**src/rtl/fetch_unit.sv**
```systemverilog
// fetch_unit: instruction fetch stage feeding decode's 16-bit inst input.
// Holds the PC and keeps at most one instruction-memory read outstanding.
// Returned words go into a small show-ahead FIFO that decode drains over a
// valid/ready handshake. A redirect flushes the FIFO and drops any read
// still in flight.
// Optional build macro FETCH_PERF_CNT_EN adds saturating counters for
// FIFO pushes (perf_fetched) and for cycles without a valid instruction
// (perf_stall).
module fetch_unit #(
  parameter int              PC_W     = 9,
  parameter logic [PC_W-1:0] RESET_PC = '0,
  parameter int              DEPTH    = 2
) (
  input  logic            ck,
  input  logic            rst_n,
  output logic            imem_req,
  output logic [PC_W-1:0] imem_addr,
  input  logic            imem_rvalid,
  input  logic [15:0]     imem_rdata,
  output logic [15:0]     inst,
  output logic [PC_W-1:0] inst_pc,
  output logic            inst_valid,
  input  logic            dec_ready,
  input  logic            redir_valid,
  input  logic [PC_W-1:0] redir_pc
`ifdef FETCH_PERF_CNT_EN
  ,
  output logic [15:0]     perf_fetched,
  output logic [15:0]     perf_stall
`endif
);

  localparam int AW = (DEPTH > 1) ? $clog2(DEPTH) : 1;
  localparam logic [AW:0] FULL_CNT = (AW + 1)'(DEPTH);

  // ISSUE: free to request; WAIT: response pending and wanted;
  // DROP: response pending but made stale by a redirect.
  typedef enum logic [1:0] {ISSUE, WAIT, DROP} state_t;

  state_t          state_reg, state_next;
  logic [PC_W-1:0] pc_reg;
  logic [PC_W-1:0] req_addr_reg;

  logic [15:0]     data_mem [DEPTH];
  logic [PC_W-1:0] addr_mem [DEPTH];
  logic [AW-1:0]   wr_ptr_reg, rd_ptr_reg;
  logic [AW:0]     count_reg;

  logic issue_ok;
  logic push;
  logic pop;
  logic fifo_empty;

  // The space check runs only from ISSUE, where nothing is outstanding, so
  // a granted request always has a free slot waiting for its response.
  assign issue_ok   = rst_n && (state_reg == ISSUE) && (count_reg < FULL_CNT) && !redir_valid;
  assign push       = (state_reg == WAIT) && imem_rvalid && !redir_valid;
  assign fifo_empty = (count_reg == '0);
  assign inst_valid = !fifo_empty && !redir_valid;
  assign pop        = inst_valid && dec_ready;

  // State register.
  always_ff @(posedge ck) begin
    if (!rst_n) state_reg <= ISSUE;
    else        state_reg <= state_next;
  end

  // Next-state logic; a redirect never leaves a pending response unaccounted for.
  always_comb begin
    state_next = state_reg;
    case (state_reg)
      ISSUE: begin
        if (issue_ok) state_next = WAIT;
      end
      WAIT: begin
        if (imem_rvalid)      state_next = ISSUE;
        else if (redir_valid) state_next = DROP;
      end
      DROP: begin
        if (imem_rvalid) state_next = ISSUE;
      end
      default: state_next = ISSUE;
    endcase
  end

  // Memory request outputs; the address tracks the PC at all times.
  always_comb begin
    imem_req  = issue_ok;
    imem_addr = pc_reg;
  end

  // PC advance, redirect load, and capture of the address being fetched.
  always_ff @(posedge ck) begin
    if (!rst_n) begin
      pc_reg       <= RESET_PC;
      req_addr_reg <= RESET_PC;
    end else if (redir_valid) begin
      pc_reg <= redir_pc;
    end else if (issue_ok) begin
      req_addr_reg <= pc_reg;
      pc_reg       <= pc_reg + PC_W'(1);
    end
  end

  // FIFO storage; no reset needed since reads are masked while empty.
  always_ff @(posedge ck) begin
    if (push) begin
      data_mem[wr_ptr_reg] <= imem_rdata;
      addr_mem[wr_ptr_reg] <= req_addr_reg;
    end
  end

  // FIFO pointers and occupancy; a redirect empties the queue.
  always_ff @(posedge ck) begin
    if (!rst_n || redir_valid) begin
      wr_ptr_reg <= '0;
      rd_ptr_reg <= '0;
      count_reg  <= '0;
    end else begin
      if (push) wr_ptr_reg <= wr_ptr_reg + AW'(1);
      if (pop)  rd_ptr_reg <= rd_ptr_reg + AW'(1);
      case ({push, pop})
        2'b10:   count_reg <= count_reg + (AW + 1)'(1);
        2'b01:   count_reg <= count_reg - (AW + 1)'(1);
        default: count_reg <= count_reg;
      endcase
    end
  end

  // Head of the FIFO, forced to zero when nothing is queued.
  always_comb begin
    inst    = '0;
    inst_pc = '0;
    if (!fifo_empty) begin
      inst    = data_mem[rd_ptr_reg];
      inst_pc = addr_mem[rd_ptr_reg];
    end
  end

`ifdef FETCH_PERF_CNT_EN
  // Saturating performance counters, cleared only by reset.
  always_ff @(posedge ck) begin
    if (!rst_n) begin
      perf_fetched <= '0;
      perf_stall   <= '0;
    end else begin
      if (push && (perf_fetched != 16'hFFFF)) perf_fetched <= perf_fetched + 16'd1;
      if (!inst_valid && (perf_stall != 16'hFFFF)) perf_stall <= perf_stall + 16'd1;
    end
  end
`endif

endmodule
```
**config.mk**
```make
export PLATFORM = ihp-sg13g2
export DESIGN_NAME = fetch_unit
export DESIGN_NICKNAME = d
export VERILOG_FILES = /design/src/rtl/fetch_unit.sv
export SDC_FILE = /design/constraint.sdc
export NUM_CORES = 1
export LEC_CHECK = 0
export BUFFER_PORTS_ARGS = -buffer_cell sg13g2_buf_2
export CORE_MARGIN = 24
export CORE_UTILIZATION = 35
export CTS_CLUSTER_DIAMETER = 80
export DETAILED_ROUTE_END_ITERATION = 8
export SLEW_MARGIN = 20
export SYNTH_ARGS = -nofsm -noshare
export SYNTH_HDL_FRONTEND = slang
export SYNTH_SLANG_ARGS = --single-unit
```
**constraint.sdc**
```tcl
create_clock -name ck -period 2.9 [get_ports ck]
set_clock_uncertainty 0.05 [all_clocks]
set_input_delay 0.58 -clock ck [delete_from_list [all_inputs] [get_ports ck]]
set_output_delay 0.58 -clock ck [all_outputs]
set_load 0.01 [all_outputs]
```
Yosys cells after proc, flatten, opt, wreduce, memory -nomap -nowiden
Memories as Yosys holds them, arrays and structs flattened. A register that Yosys moved wholly into a read port is not among the register bits.
Index checks and enable logic that the tools add are counted.
{"block": "op_classes", "div_mod_pow": 0, "shift": 0, "n_eq_ne": 7, "magnitude_cmp": 1, "bitwise": 1, "n_addsub": 5, "multipliers": 0, "muxes": 16, "reduce_logical": 17}
{"cell": "9-bit 2-to-1 mux", "count": 3}
{"cell": "16-bit 2-to-1 mux", "count": 1}
{"cell": "9-bit by 1-bit adder with 9-bit output, second input constant", "count": 1}
{"cell": "2-bit 2-to-1 mux", "count": 4}
{"cell": "1-bit logical AND", "count": 7}
{"cell": "1-bit 2-to-1 mux", "count": 6}
{"cell": "2-bit case mux with 3 select lines", "count": 1}
{"cell": "2-bit by 1-bit == test with 1-bit output, second input constant", "count": 2}
{"cell": "2-bit == test, second input constant", "count": 2}
{"cell": "2-bit logical NOT", "count": 2}
{"cell": "2-bit inequality test, second input constant", "count": 2}
{"cell": "2-bit case mux with 2 select lines", "count": 1}
{"cell": "2-bit nonzero test", "count": 2}
{"cell": "1-bit logical NOT", "count": 3}
{"cell": "3-bit inequality test, second input constant", "count": 1}
{"cell": "3-bit AND reduction", "count": 1}
{"cell": "1-bit adder, second input constant", "count": 2}
{"cell": "2-bit by 1-bit adder with 2-bit output, second input constant", "count": 1}
{"cell": "2-bit less-than comparator, second input constant", "count": 1}
{"cell": "2-bit AND reduction", "count": 1}
{"cell": "2-bit by 1-bit subtractor with 2-bit output, second input constant", "count": 1}
{"cell": "1-bit logical OR", "count": 1}
{"cell": "1-bit NOT", "count": 1}
{"block": "word_totals", "word_cells": 55, "ramBits": 50, "latch_bits": 0, "memories": 2, "mem_bits_ro": 0, "ff_bits": 24}
{"memory": "data_mem", "depth": 2, "width": 16, "rd": 1, "rd_clocked_by_memory_dff": 1, "wr": 1, "line_no": "44", "rtl": "logic [15:0] data_mem [DEPTH];"}
{"memory": "addr_mem", "depth": 2, "width": 9, "rd": 1, "rd_clocked_by_memory_dff": 1, "wr": 1, "line_no": "45", "rtl": "logic [PC_W-1:0] addr_mem [DEPTH];"}

Logic depth before layout (Yosys ltp)
{"block": "logic_depth", "depth_word": 6, "mapped_depth": 8, "ltp_nobuf": 4}

Least setup slack after synthesis
OpenSTA, ideal clock, no wires.
{"block": "synth_path", "kind": "in2out", "startpoint": "input redir_valid", "endpoint": "output imem_req", "path_buffers": 3, "t_arrival_ns": 1.162, "stages": 6, "path_slack_ns": 1.108, "cell_sequence": "buf_8 > nand2b_1 > or2_1 > buf_4 > buf_4 > inv_1"}
{"block": "synth_via", "elab_chain_cells": 2}
{"element": "start, declared", "line_no": "24", "rtl": "input logic redir_valid,"}
{"element": "1-bit logical NOT", "line_no": "56", "rtl": "assign issue_ok = rst_n && (state_reg == ISSUE) && (count_reg < FULL_CNT) && !redir_valid;"}
{"element": "1-bit logical AND", "line_no": "56"}
{"element": "end, declared", "line_no": "16", "rtl": "output logic imem_req,"}
No other way between the ends.

==> flow_summary.ini <==
[outcome]
status = complete, but fails checks
violations = fanout limit

[critical_path]
critPathKind = reg2out
endpoint = inst[2]
crit_top_cell = buf_1
worstPathRequired_ns = 2.27
reg2reg_slack_ns = 1.40
crit_path_top_delay_cell = dfrbpq_1
reg2reg_depth = 5
critPathMaxStageDelay_ns = 0.24
r2r-start = state_reg[1]
startpoint_type = register
worstPathCellList = buf_1, buf_1, buf_1, buf_1, nand2_1, a21oi_1, buf_2
reg2reg_to = data_mem[1][2]
worstPathMaxFanout = 8
end_kind = output port
critical_path_arrival_ns = 1.42

[worst_hold_path]
worstHoldPathCells = 2
hp-class = reg2reg

[place]
hpwlAfterDp_um = 8930
io_buffers = 65
dpl.cell_count = 470
preCtsSetupSlack_ns = 1.00
dpl_cell_area_um2 = 7560
place_congestion = 0.533

[timing]
tightest_slew_ns = 0.455
fin_crit_sh = 0.707
slew_viol_final = 0
final_hold_viol_count = 0
post-route-min-period_ns = 2.05
drv_fanout = 1
finalSetupViolCount = 0
fin_setup_tns_ns = 0
max_freq_mhz = 488
slew_headroom = 0.819
worst_hold_slack_ns = 0.253
grt_setup_unrepaired = no
setup_slack_ns = 0.850

[die]
dieArea_um2 = 33900
num_rows = 35
taps = 0
coreArea_um2 = 18000
io_pins = 66
die_w_um = 184
fp.dieH_um = 184
start_util = 0.361

[cells_and_area]
fillerInstances = 1073
largest_reg_flops = 32
top_regs = data_mem x32, addr_mem x18
design_area_um2 = 7980
final_cells = 492
top_register = data_mem
layout-drive-gt1-share = 0.195
seqCellArea_um2 = 3670
multi_input_area_um2 = 2480
area_growth_pct = 22.9
nets = 519
n_antenna_cell = 0
utilization = 0.444

[clock_tree]
root_buffer = buf_4
clk_latency_ns = 0.33
h-tree-depth = 4
clk_pin_slew_ns = 0.03
clock_path_buffers = 2
numCtsBuffers = 17
cts_tree = built
cts_hold_buffers = 0
cts_resized = 0
postCtsSetupBuffers = 0
cts.sink_count = 75

[detailed_routing]
firstDrtPassIters = 4
metal2_length_um = 5620
viasPerCell = 5.23
wl_metal3_um = 5520
routed_wl_um = 11200
drtIter0Drc = 79
drc_errors = 0
vias = 2574
final_antenna_net_count = 0
wl_metal4_um = 84
routedWlPerCell_um = 22.8

[synthesis]
synth_compound_area_frac = 0.0768
muxShareOfSynthArea = 0.148
ys.flop_type = dfrbpq_1
yosysWarnings = 1
yosysSeqAreaShare = 0.566
post-synth-top-count-cell = dfrbpq_1
synthXorXnorAreaFrac = 0.0268
syn_area_per_cell_um2 = 20.1
syn-cell-area_um2 = 6490
ys_types = 25
synth_area_leaders = dfrbpq_1 57%, mux2_1 12%, a21oi_1 5.0%
synth_top_area_cell = dfrbpq_1
yosysTopAreaCellShare = 0.566
netlist_top_cells_count = 75 x dfrbpq_1, 42 x mux2_1, 36 x a21oi_1, 29 x nand2_1, 28 x nand2b_1
synth_comb_area_leader = multiplexers
ys_seq_elements = 75
synthCells = 323
yosys.area_share.simple = 0.130

[global_route]
grt_usage = 0.0464
overflow = 0
grt_max_degree = 17
grt_pass1_vias = 2808
grt_first_pass_wirelength_um = 17600
antenna_found_initial = 0

[power]
seqPwrFrac = 0.648
p_sw_frac = 0.157
power.switching_uw = 378
clkPwrFrac = 0.289
leakage_nw = 665
design_power_total_mw = 2.41
p_comb_frac = 0.063
power_density_nw_per_um2 = 302
p_int_mw = 2.03
ir_drop_v = 0.00195

[run]
cap_violations = 0
critical path: cells and delay by family, from the launching register on:
kind                   cells  cell delay, ns
AO/OA/AOI/OAI              1            0.09
buffers and inverters      5            0.69
flip-flops                 1            0.24
AND/OR/NAND/NOR            1            0.07
cell usage in the layout (no fill, tap or decap), drive strengths merged:
| cell type | count |
|---|---|
| buf | 110 |
| dfrbpq | 75 |
| tiehi | 75 |
| mux2 | 52 |
| a21oi | 36 |
| nand2 | 30 |
| nand2b | 28 |
| o21ai | 19 |
| inv | 18 |
| xnor2 | 12 |
| nand3 | 10 |
| nor2 | 9 |
| nor4 | 6 |
| nor3 | 5 |
| and2 | 2 |
| or3 | 1 |
| or2 | 1 |
| nor2b | 1 |
| nand3b | 1 |
| and4 | 1 |
worst min-delay path by stage:
stage / from / endpoint
final: req_addr_reg[2] / req_addr_reg[2]
after global routing: data_mem[0][12] / data_mem[0][12]
after CTS: req_addr_reg[2] / req_addr_reg[2]
after detailed placement: req_addr_reg[2] / req_addr_reg[2]
after global placement: req_addr_reg[5] / req_addr_reg[5]
after floorplan: req_addr_reg[1] / req_addr_reg[1]
cells by family after synthesis:
logic type / Yosys count
simple gates: 95
mux: 52
buf+inv: 33
xor+xnor: 12
flops: 75
compound gates: 55
other cells: 1
metal layers:
metal / up-vias / global-route usage / share of wire
Metal5: - / 0 / 0.00089
Metal4: 4 / 0 / 0.0075
Metal3: 18 / 0.0825 / 0.49
Metal2: 1138 / 0.105 / 0.50
Metal1: 1414 / - / -
area by class of cell:
class,instances,share of cell area
clock buffers,17,0.0491
clock inverters,5,0.00341
inverters,13,0.00887
multi-input cells,214,0.310
flip-flops and latches,75,0.461
tie cells,75,0.0682
repair buffers,93,0.0994
power by group through the flow:
stage	clock [mW]	combinational [mW]	sequential (mW)
global placement	0	0.148	1.57
detailed placement	0	0.150	1.58
finish	0.694	0.151	1.56
floorplan	0	0.112	1.56
CTS	0.713	0.152	1.56
global route	0.760	0.170	1.57
No activity file was read; power rests on OpenSTA's default activity.
